### config.mk
export PLATFORM = ihp-sg13g2
export DESIGN_NAME = axi4_stream_gen_ctrl_flat
export DESIGN_NICKNAME = d
export VERILOG_FILES = /design/src/rtl/axi4_stream_gen_ctrl_if.sv /design/src/rtl/axi4_stream_gen_ctrl.sv /design/src/flat_wrapper.sv
export SDC_FILE = /design/constraint.sdc
export NUM_CORES = 1
export LEC_CHECK = 0
export BUFFER_PORTS_ARGS = -buffer_cell sg13g2_buf_2
export CORE_MARGIN = 20
export CORE_UTILIZATION = 36
export CTS_CLUSTER_SIZE = 5
export DETAILED_ROUTE_END_ITERATION = 16
export GPL_TIMING_DRIVEN = 1
export PLACE_DENSITY = 0.59
export SLEW_MARGIN = 20
export SYNTH_ARGS = -nofsm -noshare
export SYNTH_HDL_FRONTEND = slang
export SYNTH_SLANG_ARGS = --single-unit
### constraint.sdc
create_clock -name ACLK -period 2.9 [get_ports ACLK]
set_input_delay 0.725 -clock ACLK [delete_from_list [all_inputs] [get_ports ACLK]]
set_output_delay 0.725 -clock ACLK [all_outputs]
set_load 0.02 [all_outputs]
### src/rtl/axi4_stream_gen_ctrl_if.sv
// AXI4-Stream handshake bundle between the packet-generator controller and its
// downstream sink.
interface axi4_stream_gen_ctrl_if;
  logic TVALID;
  logic TREADY;
  logic TLAST;

  modport master (output TVALID, output TLAST, input TREADY);
  modport slave  (input TVALID, input TLAST, output TREADY);
endinterface

### src/rtl/axi4_stream_gen_ctrl.sv
// Packet-framing controller for an AXI4-Stream traffic generator: sequences
// beats, packets and idle gaps, and enables the data counter once per accepted beat.
module axi4_stream_gen_ctrl #(
  parameter int LEN_W = 16,
  parameter int GAP_W = 8
) (
  input  logic                    ACLK,
  input  logic                    RST,
  input  logic                    START,
  input  logic                    STOP,
  input  logic [LEN_W-1:0]        PKT_LEN,
  input  logic [LEN_W-1:0]        NUM_PKTS,
  input  logic [GAP_W-1:0]        GAP,
  axi4_stream_gen_ctrl_if.master  axis,
  output logic                    GEN_EN,
  output logic                    BUSY,
  output logic                    DONE,
  output logic [LEN_W-1:0]        PKT_CNT
);

  typedef enum logic [1:0] {S_IDLE, S_SEND, S_GAP} state_t;

  localparam logic [LEN_W-1:0] LEN_ONE = LEN_W'(1);
  localparam logic [GAP_W-1:0] GAP_ONE = GAP_W'(1);

  state_t           state_q, state_d;
  logic [LEN_W-1:0] len_q, num_q, beat_q, pkt_q;
  logic [GAP_W-1:0] gap_q, gap_cnt_q;
  logic             stop_pend_q, done_q, done_d;

  logic start_ok, hs, last, final_pkt, end_run;

  assign start_ok  = START && (PKT_LEN != '0);
  assign hs        = axis.TVALID && axis.TREADY;
  assign last      = (state_q == S_SEND) && (beat_q == len_q - LEN_ONE);
  assign final_pkt = (num_q != '0) && (pkt_q + LEN_ONE == num_q);
  // A STOP arriving on the last-beat handshake ends the run at this boundary.
  assign end_run   = final_pkt || stop_pend_q || STOP;

  always_comb begin
    // NOTE: every output of this block gets a default first so no latch is inferred.
    state_d = state_q;
    done_d  = 1'b0;
    case (state_q)
      S_IDLE: if (start_ok) state_d = S_SEND;
      S_SEND: begin
        if (hs && last) begin
          if (end_run) begin
            state_d = S_IDLE;
            done_d  = 1'b1;
          end else if (gap_q != '0) begin
            state_d = S_GAP;
          end
        end
      end
      S_GAP: begin
        if (STOP) begin
          state_d = S_IDLE;
          done_d  = 1'b1;
        end else if (gap_cnt_q == GAP_ONE) begin
          state_d = S_SEND;
        end
      end
      default: state_d = S_IDLE;
    endcase
  end

  always_ff @(posedge ACLK or posedge RST) begin
    if (RST) begin
      state_q     <= S_IDLE;
      done_q      <= 1'b0;
      len_q       <= '0;
      num_q       <= '0;
      gap_q       <= '0;
      beat_q      <= '0;
      pkt_q       <= '0;
      gap_cnt_q   <= '0;
      stop_pend_q <= 1'b0;
    end else begin
      // NOTE: non-blocking assignments keep every register update sampling pre-edge values.
      state_q <= state_d;
      done_q  <= done_d;
      case (state_q)
        S_IDLE: begin
          if (start_ok) begin
            len_q  <= PKT_LEN;
            num_q  <= NUM_PKTS;
            gap_q  <= GAP;
            beat_q <= '0;
            pkt_q  <= '0;
          end
        end
        S_SEND: begin
          if (STOP) stop_pend_q <= 1'b1;
          if (hs) begin
            if (last) begin
              beat_q    <= '0;
              pkt_q     <= pkt_q + LEN_ONE;
              gap_cnt_q <= gap_q;
            end else begin
              beat_q <= beat_q + LEN_ONE;
            end
          end
        end
        S_GAP: if (gap_cnt_q != '0) gap_cnt_q <= gap_cnt_q - GAP_ONE;
        default: ;
      endcase
      // Later assignment wins: a run never re-enters IDLE with a stale stop request.
      if (state_d == S_IDLE) stop_pend_q <= 1'b0;
    end
  end

  assign axis.TVALID = (state_q == S_SEND);
  assign axis.TLAST  = last;
  assign GEN_EN      = hs;
  assign BUSY        = (state_q != S_IDLE);
  assign DONE        = done_q;
  assign PKT_CNT     = pkt_q;

endmodule

### src/flat_wrapper.sv
// flat-port wrapper written by rule: the top's interface ports become plain ports
module axi4_stream_gen_ctrl_flat 
#(
  parameter int LEN_W = 16,
  parameter int GAP_W = 8
)
  (ACLK, RST, START, STOP, PKT_LEN, NUM_PKTS, GAP, GEN_EN, BUSY, DONE, PKT_CNT, axis_TVALID, axis_TLAST, axis_TREADY);
  axi4_stream_gen_ctrl_if axis_i ();
  input  logic ACLK;
  input  logic RST;
  input  logic START;
  input  logic STOP;
  input  logic [LEN_W-1:0] PKT_LEN;
  input  logic [LEN_W-1:0] NUM_PKTS;
  input  logic [GAP_W-1:0] GAP;
  output logic GEN_EN;
  output logic BUSY;
  output logic DONE;
  output logic [LEN_W-1:0] PKT_CNT;
  output wire logic [$bits(axis_i.TVALID)-1:0] axis_TVALID;
  output wire logic [$bits(axis_i.TLAST)-1:0] axis_TLAST;
  input wire logic [$bits(axis_i.TREADY)-1:0] axis_TREADY;
  assign axis_TVALID = axis_i.TVALID;
  assign axis_TLAST = axis_i.TLAST;
  assign axis_i.TREADY = axis_TREADY;
  axi4_stream_gen_ctrl #(.LEN_W(LEN_W), .GAP_W(GAP_W)) u_core (.ACLK(ACLK), .RST(RST), .START(START), .STOP(STOP), .PKT_LEN(PKT_LEN), .NUM_PKTS(NUM_PKTS), .GAP(GAP), .axis(axis_i), .GEN_EN(GEN_EN), .BUSY(BUSY), .DONE(DONE), .PKT_CNT(PKT_CNT));
endmodule
# Word-level counts from Yosys, hierarchy flattened
# Cells that the tools add are included.
# totals
regBits,84
input_bits,45
output_inout_bits,21
# classes
add_sub_neg,4
n_eq_ne,9
n_mux,25
n_reduce_logical,23
# ops
op,count
$mux W16,5
$pmux W16 S2,2
$add A16 B1 Y16 const B,2
$eq A16 B16 Y1,2
$reduce_bool A16 Y1,2
$mux W8,3
$pmux W8 S2,1
$reduce_bool A8 Y1,2
$sub A16 B1 Y16 const B,1
$mux W2,6
$reduce_bool A2 Y1,5
$eq A8 B1 Y1 const B,1
$reduce_and A4 Y1,2
$sub A8 B1 Y8 const B,1
$mux W1,6
$pmux W2 S3,1
$logic_and A1 B1 Y1,5
$logic_not A2 Y1,2
$ne A2 B1 Y1 const B,2
$ne A2 B2 Y1 const B,2
$reduce_and A2 Y1,2
$reduce_and A3 Y1,1
$eq A2 B1 Y1 const B,1
$eq A2 B2 Y1 const B,1
2 further kinds,3

# Longest topological paths before layout
# Gate-level depths: netlist of the first run.
# depth
depth_word,11
ltp_mapped,12

# Least setup slack after synthesis of the first run
# No wires, ideal clock.
# synth_path
path_type,register -> output
startpoint,register u_core.len_q[0]
endpoint,output axis_TLAST
arrival_ps,1428
required_time_ps,2175
setup_slack_ps,747
stages_incl_launch_ff,12
n_path_buf,4
cell_sequence,dfrbpq_1 buf_4 or4_1 buf_4 or3_1 xnor2_1 o21ai_1 nand2_1 or3_1 buf_4 buf_4 inv_1
# synth_between
elab_chain_len,3
# synth_rtl
item,line,source
from (decl),axi4_stream_gen_ctrl.sv:27,"logic [LEN_W-1:0] len_q, num_q, beat_q, pkt_q;"
from (signal assigned),axi4_stream_gen_ctrl.sv:72,len_q <= '0;
from (signal assigned),axi4_stream_gen_ctrl.sv:86,len_q <= PKT_LEN;
$sub A16 B1 Y16,axi4_stream_gen_ctrl.sv:35,assign last = (state_q == S_SEND) && (beat_q == len_q - LEN_ONE);
$eq A16 B16 Y1,axi4_stream_gen_ctrl.sv:35,
$logic_and A1 B1 Y1,axi4_stream_gen_ctrl.sv:35,
to (decl),flat_wrapper.sv:21,output wire logic [$bits(axis_i.TLAST)-1:0] axis_TLAST;
# No other way between the ends.

# Final worst setup path of the first run
# Ends and elaborated chain as after synthesis.

==> metrics.cfg, run 1 <==
[logic_synthesis]
synthesis.nets=608
ys_top_cells_by_area=dfrbpq_1 (44%), mux2_1 (10%), xnor2_1 (4.2%)
yosysTopAreaCell=dfrbpq_1
yosysWarnings=1
ys_ff_latch=84
yosys.area.top_type_share_pct=44.15
yosysSeqAreaShare_pct=44.15
syn_avg_cell_area_um2=16.56
yosysUniqueCellTypes=34
syn_inst=563
netlist_area_um2=9321

[sta]
max_freq_ghz=0.3901
setup_tns_ns=0
worstMarginPinSlew_ns=0.4938
hold_violations=0
layout_setup_ws_ns=0.3366
rsz0062_at_grt=no
setup_viol=0
finalCritPeriodShare_pct=88.39
drv_slew=0
timing.hold.ws_ns=0.2957
fin_crit_ns=2.563
fanout_violations=1
fin_skew_ns=0.009142
slew_headroom_pct=80.31

[finish]
drive_above_1_share_pct=16.00
n_fill_cell=1537
diodes=0
area.growth.synth_to_final_pct=13.33
finalInstanceArea_um2=10560
fin_util_pct=42.52
regArea_um2=4115
final_nets=685
multi_input_area_um2=4638

[global_routing]
use_metal3_pct=10.42
grt_pass1_wl_mm=29.25
grt_max_degree=17
grt_busiest_layer=Metal2
gr-total-overflow=0
antenna_found_initial=0
use_metal4_pct=0
gr-usage-metal2_pct=15.92
track_usage_pct=6.438
grt_pass1_vias=4407

[clocking]
cts_setup_buffers=0
cts_sinks=84
cts_hold_buf=0
root_buffer=buf_8
clk_pin_slew_ns=0.03
htree_num_levels=4
cts_buffers=17
clock_latency_ns=0.30
cts_tree=built
cts_max_path_buffers=2
cts_resized=0

[power]
sw_frac_of_total_pct=16.92
pwr-share-comb_pct=5.5
power_switching_mw=0.5107
vdd_drop_max_mv=12.48
clkPwrFrac_pct=40.5
p_seq_share_pct=54.1
power.density_nw_per_um2=285.7
p_leak_nw=950.5
p_int_mw=2.506

[route]
firstDrtPassIters=5
metal2_length_mm=9.898
wl_per_cell_um=29.15
postRouteAntennaNets=0
via_count=4248
vias_per_cell=6.535
drtIter0Drc=218
metal3_length_mm=8.566
route.detailed.drc=0
wirelength_mm=18.95
wl_metal4_um=463

[worst_setup_path]
cpMostUsedCell=or3_1
cpPeakStageDelay_ns=0.33
cp.depth=8
crit_type=flop to primary output
cp.arrival_ns=1.84
path_max_fanout=7
crit_family=simple AND/OR/NAND/NOR gates
reg2reg_depth=10
crit_path_start_kind=flop
slowest_stage=or4_1
crit_buf_inv=2
cp-end-kind=primary output
crit_required_ns=2.17
cp_cell_sequence=or4_1, or3_1, xnor2_1, o21ai_1, nand2_1, or3_1, inv_1, buf_2

[die]
boundaryPins=66
dieArea_um2=40360
core-area_um2=24850
die_h_um=200.9
die_w_um=200.9
initial_core_util_pct=37.51
taps=0
fp-row-count=41

[min_path]
whs_path_depth=2
hold_path.class=flop to flop

[placement]
place.gp.congestion=0.4910
dp_hpwl_mm=14.90
placed_area_um2=9749
place_ws_ns=0.4732
port_buffers=65

[outcome]
status=finished, violations left
violations=fanout limit

[run]
drv_cap=0

area by class of cell:
| type | instances | share of cell area, % |
|---|---|---|
| Clock inverter | 12 | 0.6183 |
| Clock buffer | 17 | 7.094 |
| Sequential cell | 84 | 38.96 |
| Timing Repair Buffer | 104 | 8.296 |
| Inverter | 22 | 1.134 |
| Multi-Input combinational cell | 411 | 43.90 |
cell families after synthesis:
kind of cell / Yosys count / share of synthesized area (%)
XOR/XNOR: 45 / 7.008
AND/OR/NAND/NOR: 235 / 24.08
multiplexers: 52 / 10.12
AO/OA/AOI/OAI: 79 / 8.540
flip-flops: 84 / 44.15
buffers and inverters: 68 / 6.093
sequential cells by signal (all words and copies together) (netlist names):
name	cells
u_core.DONE	1
u_core.state_q	2
u_core.gap_q	8
u_core.PKT_CNT	16
u_core.num_q	16
u_core.beat_q	16
u_core.len_q	16
u_core.stop_pend_q	1
u_core.gap_cnt_q	8
final timing paths:
path | start | end | slack (ns)
worst max-delay path | u_core.len_q[0] | axis_TLAST | 0.34
worst min-delay path | u_core.stop_pend_q | u_core.stop_pend_q | 0.30
worst max register to register | u_core.len_q[0] | u_core.PKT_CNT[6] | 0.74
worst min register to register | u_core.stop_pend_q | u_core.stop_pend_q | 0.30
max in group asynchronous | RST | u_core.state_q[0] | 1.50
min in group asynchronous | RST | u_core.gap_q[4] | 0.70
cell usage in the layout, fill, tap and decap left out, types with 6 or more instances in the layout:
master | synthesis | final
buf_2 | 12 | 67
buf_1 | 25 | 37
a21o_1 | 7 | 7
or4_1 | 8 | 8
nand2_1 | 41 | 41
and2_1 | 14 | 14
nor2_2 | 10 | 10
mux2_1 | 52 | 52
and3_1 | 6 | 6
dfrbpq_1 | 84 | 84
xor2_1 | 18 | 18
nand2b_1 | 11 | 11
a21oi_1 | 14 | 14
or2_1 | 7 | 7
buf_16 | 0 | 16
nor2b_1 | 11 | 11
nor4_1 | 19 | 19
nor3_1 | 14 | 14
nor2_1 | 39 | 39
a22oi_1 | 15 | 15
nand3_1 | 25 | 25
nor4_2 | 6 | 6
xnor2_1 | 27 | 27
o21ai_1 | 38 | 38
nand4_1 | 14 | 14
inv_1 | 22 | 34
per-stage QoR:
step | power, mW | std cells
2_1_floorplan | 1.754 | 563
3_3_place_gp | 1.803 | 621
3_5_place_dp | 1.810 | 621
4_1_cts | 3.042 | 650
5_1_grt | 3.110 | 650
6_report | 3.018 | 650
tightest hold or removal path, cell delays in order (launching register included):
cell	delay, ns
dfrbpq_1	0.17
nand2_1	0.04
o21ai_1	0.05
Yosys cell counts:
master    number
nand2b_1      11
or3_1          4
a21o_1         7
xnor2_1       27
nand2_1       41
and2_1        14
o21ai_1       38
a21oi_1       14
or2_1          7
nor2_2        10
or4_1          8
nor2_1        39
and4_1         1
buf_8          3
a21oi_2        1
inv_1         22
nand2_2        2
nor3_2         1
nor4_1        19
nand3b_1       2
mux2_1        52
xor2_1        18
nor2b_1       11
nand3_1       25
dfrbpq_1      84
a221oi_1       4
buf_1         25
nor3_1        14
nor4_2         6
nand4_1       14
buf_2         12
a22oi_1       15
buf_4          6
and3_1         6
per-layer routing:
layer   vias up  share of wire [%]
Metal3       87                 45
Metal5        -               0.11
Metal1     2180                  -
Metal4        2                2.4
Metal2     1979                 52
power groups by stage:
stage,logic (mW),registers (mW),clock network [mW]
floorplan,0.128,1.63,0
global route,0.181,1.64,1.29
CTS,0.165,1.63,1.25
global placement,0.158,1.64,0
finish,0.165,1.63,1.22
detailed placement,0.166,1.64,0
(Power assumes the default switching activity.)
==> run 2: changes to the inputs <==
--- a/config.mk
+++ b/config.mk
@@ -6,12 +6,13 @@
 export NUM_CORES = 1
 export LEC_CHECK = 0
 export BUFFER_PORTS_ARGS = -buffer_cell sg13g2_buf_2
+export CORE_ASPECT_RATIO = 0.8
 export CORE_MARGIN = 20
-export CORE_UTILIZATION = 36
+export CORE_UTILIZATION = 45
 export CTS_CLUSTER_SIZE = 5
 export DETAILED_ROUTE_END_ITERATION = 16
 export GPL_TIMING_DRIVEN = 1
-export PLACE_DENSITY = 0.59
+export PLACE_DENSITY = 0.7
 export SLEW_MARGIN = 20
 export SYNTH_ARGS = -nofsm -noshare
 export SYNTH_HDL_FRONTEND = slang
==> run 2 against run 1 <==
  * The flow still finishes with violations (fanout limit)
  * Largest power group unchanged
  * Final cell count down 0.31%
  * Clock power about the same
  * Worst setup slack better by 0.023 ns
  * Die area down 16%
  * First-iteration DRC count up 56%
  * Critical path type unchanged
  * Via count up 0.73%
  * Utilization up 10 points
  * Maximum frequency up 0.89%
==> metrics.cfg, run 2 (synthesis gave the netlist of run 1 again) <==
[power]
power_switching_mw=0.5121
clkPwrFrac_pct=40.5
p_leak_nw=656.8
vdd_drop_max_mv=7.578
sw_frac_of_total_pct=16.96
power.density_nw_per_um2=286.1
pwr-share-comb_pct=5.4
p_seq_share_pct=54.0
p_int_mw=2.506

[route]
wl_per_cell_um=28.76
route.detailed.drc=0
metal2_length_mm=9.715
wl_metal4_um=479
vias_per_cell=6.603
via_count=4279
firstDrtPassIters=4
wirelength_mm=18.64
postRouteAntennaNets=0
drtIter0Drc=340
metal3_length_mm=8.434

[worst_setup_path]
reg2reg_slack_ns=0.76
crit_path_start_kind=flop
cp.arrival_ns=1.82
path_max_fanout=7
crit_required_ns=2.17
cp-end-kind=primary output
crit_type=flop to primary output

[clocking]
cts_tree=built
root_buffer=buf_8
cts_sinks=84
clk_pin_slew_ns=0.03
cts_setup_buffers=0
cts_max_path_buffers=2
cts_resized=0
cts_hold_buf=0
clock_latency_ns=0.30
htree_num_levels=4
cts_buffers=17

[placement]
placed_area_um2=9736
port_buffers=65
dp_hpwl_mm=14.40
place_ws_ns=0.5977
place.gp.congestion=0.4956

[sta]
finalCritPeriodShare_pct=87.61
setup_tns_ns=0
fin_crit_ns=2.541
drv_slew=0
rsz0062_at_grt=no
slew_headroom_pct=81.96
setup_viol=0
timing.hold.ws_ns=0.2899
max_freq_ghz=0.3936
fanout_violations=1
layout_setup_ws_ns=0.3592
worstMarginPinSlew_ns=0.4523
hold_violations=0
fin_skew_ns=0.004493

[finish]
diodes=0
area.growth.synth_to_final_pct=13.20
regArea_um2=4115
layout_common_cells=dfrbpq_1 (84), buf_2 (68), mux2_1 (52)
multi_input_area_um2=4638
final_nets=683
n_fill_cell=1116
fin_util_pct=52.76
layout_commonest_cell=dfrbpq_1
finalInstanceArea_um2=10550
drive_above_1_share_pct=16.20

[global_routing]
gr-total-overflow=0
grt_max_degree=17
grt_pass1_wl_mm=29.58
grt_pass1_vias=4473
track_usage_pct=7.581
antenna_found_initial=0

[die]
die_w_um=200.9
fp-row-count=33
boundaryPins=66
dieArea_um2=33900
initial_core_util_pct=46.61
die_h_um=168.7
taps=0
core-area_um2=20000

[outcome]
violations=fanout limit
status=finished, violations left

[run]
drv_cap=0

[min_path]
hold_path.class=flop to flop

run 2: changes by cell type in the layout (fill, tap and decap cells not counted):
cell	before	now
buf_1	37	34
buf_2	67	68
run 2: layer usage:
metal   share of wire [%]  up-vias  GRT usage (%)
Metal1                  -     2190              -
Metal2                 52     1969          18.40
Metal3                 45      118          12.50
Metal4                2.6        2              0
Metal5              0.054        -              0
run 2: final cells by class:
cell class / count / area share [%]
clock buffers: 17 / 7.102
inverters: 22 / 1.135
flip-flops and latches: 84 / 39.00
multi-input cells: 411 / 43.96
repair buffers: 102 / 8.186
clock inverters: 12 / 0.6191
run 2: worst paths after layout:
| check | from | end | cells past startpoint |
|---|---|---|---|
| min in group asynchronous | RST | u_core.gap_q[5] | 3 |
| max in group asynchronous | RST | u_core.PKT_CNT[12] | 5 |
| worst min-delay path | u_core.stop_pend_q | u_core.stop_pend_q | 2 |
| worst min register to register | u_core.stop_pend_q | u_core.stop_pend_q | 2 |
| worst max-delay path | u_core.len_q[0] | axis_TLAST | 8 |
| worst max register to register | u_core.len_q[0] | u_core.PKT_CNT[7] | 10 |
run 2: worst max-delay path, stage by stage, from the launching register on:
cell and delay, ns:
dfrbpq_1 0.23, or4_1 0.32, or3_1 0.20, xnor2_1 0.11
o21ai_1 0.15, nand2_1 0.14, or3_1 0.21, inv_1 0.04
buf_2 0.10
run 2: through the flow:
stage / instances / power, mW
floorplan: 563 / 1.754
global placement: 619 / 1.798
detailed placement: 619 / 1.806
CTS: 648 / 3.030
global route: 648 / 3.101
finish: 648 / 3.019
run 2: power groups by stage:
stage / registers [mW] / logic (mW) / clock network (mW)
finish: 1.63 / 0.164 / 1.22
global route: 1.64 / 0.180 / 1.28
detailed placement: 1.64 / 0.162 / 0
CTS: 1.63 / 0.164 / 1.24
global placement: 1.64 / 0.155 / 0
floorplan: 1.63 / 0.128 / 0
==> run 3: changes to the inputs <==
--- a/config.mk
+++ b/config.mk
@@ -5,7 +5,7 @@
 export SDC_FILE = /design/constraint.sdc
 export NUM_CORES = 1
 export LEC_CHECK = 0
-export BUFFER_PORTS_ARGS = -buffer_cell sg13g2_buf_2
+export BUFFER_PORTS_ARGS = -buffer_cell sg13g2_buf_1
 export CORE_ASPECT_RATIO = 0.8
 export CORE_MARGIN = 20
 export CORE_UTILIZATION = 45
==> run 3 against run 2 <==
  * The run still ends with fanout limit unresolved
  * Largest cell class unchanged
  * Register-to-register slack worse by 0.16 ns
  * Sequential power hardly changed
  * Worst setup slack better by 0.0033 ns
  * Critical path depth stayed put
  * Critical path type unchanged
  * Final cell count stayed put
  * Utilization is 0.55 points lower
  * Flip-flop and latch count stayed put
  * Wire length is 1.2% lower
==> metrics.cfg, run 3 (synthesis gave the netlist of run 1 again) <==
[outcome]
violations=fanout limit
status=finished, violations left

[run]
drv_cap=0

[sta]
slew_headroom_pct=75.32
hold_violations=0
setup_tns_ns=0
max_freq_ghz=0.3941
finalCritPeriodShare_pct=87.50
setup_viol=0
fin_crit_ns=2.538
drv_slew=0
worstMarginPinSlew_ns=0.6189
fanout_violations=1
rsz0062_at_grt=no
fin_skew_ns=0.003466

[worst_setup_path]
r2r-start=u_core.len_q[0]
crit_path_start_kind=flop
crit_required_ns=2.17
cp.arrival_ns=1.81
crit_path_start=u_core.len_q[0]
reg2reg_slack_ns=0.60
crit_type=flop to primary output
cp-end-kind=primary output
path_max_fanout=7

[die]
dieArea_um2=33900
boundaryPins=66
core-area_um2=20000
taps=0
die_w_um=200.9
initial_core_util_pct=46.61
die_h_um=168.7
fp-row-count=33

[finish]
diodes=0
area.growth.synth_to_final_pct=12.01
fin_cells=648
regArea_um2=4115
multi_input_area_um2=4638
final_nets=683
n_fill_cell=1124
layout_common_cells=buf_1 (98), dfrbpq_1 (84), mux2_1 (52)
layout_commonest_cell=buf_1
finalInstanceArea_um2=10440
drive_above_1_share_pct=6.327

[min_path]
hold_path.class=flop to flop
hold_start=u_core.stop_pend_q

[route]
postRouteAntennaNets=0
drtIter0Drc=283
vias_per_cell=6.537
wl_per_cell_um=28.41
wirelength_mm=18.41
via_count=4236
firstDrtPassIters=4
route.detailed.drc=0

[clocking]
cts_resized=0
cts_max_path_buffers=2
cts_sinks=84
cts_buffers=17
cts_tree=built
cts_setup_buffers=0
root_buffer=buf_8
cts_hold_buf=0
clock_latency_ns=0.30
htree_num_levels=4
clk_pin_slew_ns=0.03

[placement]
placedCellCount=619
place.gp.congestion=0.4976
dp_hpwl_mm=14.30
placed_area_um2=9625
port_buffers=65

[power]
vdd_drop_max_mv=4.632
power.density_nw_per_um2=288.1
p_leak_nw=658.1

[global_routing]
antenna_found_initial=0
grt_max_degree=17
grt_pass1_wl_mm=29.17
grt_pass1_vias=4347
gr-total-overflow=0
track_usage_pct=7.503

-- run 3: changes by cell type in the layout (fill, tap and decap cells not counted) --
cell	delta
buf_4	+1
buf_1	+64
buf_2	-65
-- run 3: report_power, final --
group,internal [mW],total [mW],switching [mW]
Combinational,0.0720,0.156,0.0839
Sequential,1.59,1.63,0.0407
Clock,0.837,1.22,0.383
-- run 3: layout make-up --
cell class	instances	share of cell area, %
timing repair buffer	102	7.212
multi-input combinational	411	44.42
clock buffer	17	7.178
clock inverter	12	0.6256
sequential	84	39.42
inverter	22	1.147
-- run 3: routing by layer --
layer   up-vias  wire, um  GRT usage [%]
Metal5        -        24              0
Metal4        4       547              0
Metal3      101      8329          12.28
Metal2     1941      9508          18.33
Metal1     2190         -              -
-- run 3: worst max-delay path: stages (launching register included) --
cell and delay [ns]:
dfrbpq_1 0.24, or4_1 0.33, or3_1 0.20, xnor2_1 0.10
o21ai_1 0.13, nand2_1 0.13, or3_1 0.21, inv_1 0.04
buf_1 0.13
-- run 3: final timing paths --
check | to | cells past startpoint
worst max-delay path | axis_TLAST | 8
worst min-delay path | u_core.stop_pend_q | 2
worst max register to register | u_core.gap_cnt_q[6] | 9
worst min register to register | u_core.stop_pend_q | 2
max in group asynchronous | u_core.num_q[4] | 4
min in group asynchronous | u_core.beat_q[15] | 2
-- run 3: through the flow --
step,util [%],setup WS (ns),power [mW],hold WS [ns]
4_1_cts,52.20,0.3487,3.023,0.2931
5_1_grt,52.20,0.1572,3.090,0.3189
3_5_place_dp,48.13,0.5544,1.797,0.2849
3_3_place_gp,48.13,0.6131,1.793,0.2709
6_report,52.20,0.3625,3.008,0.2940
2_1_floorplan,-,0.5125,1.754,0.2624
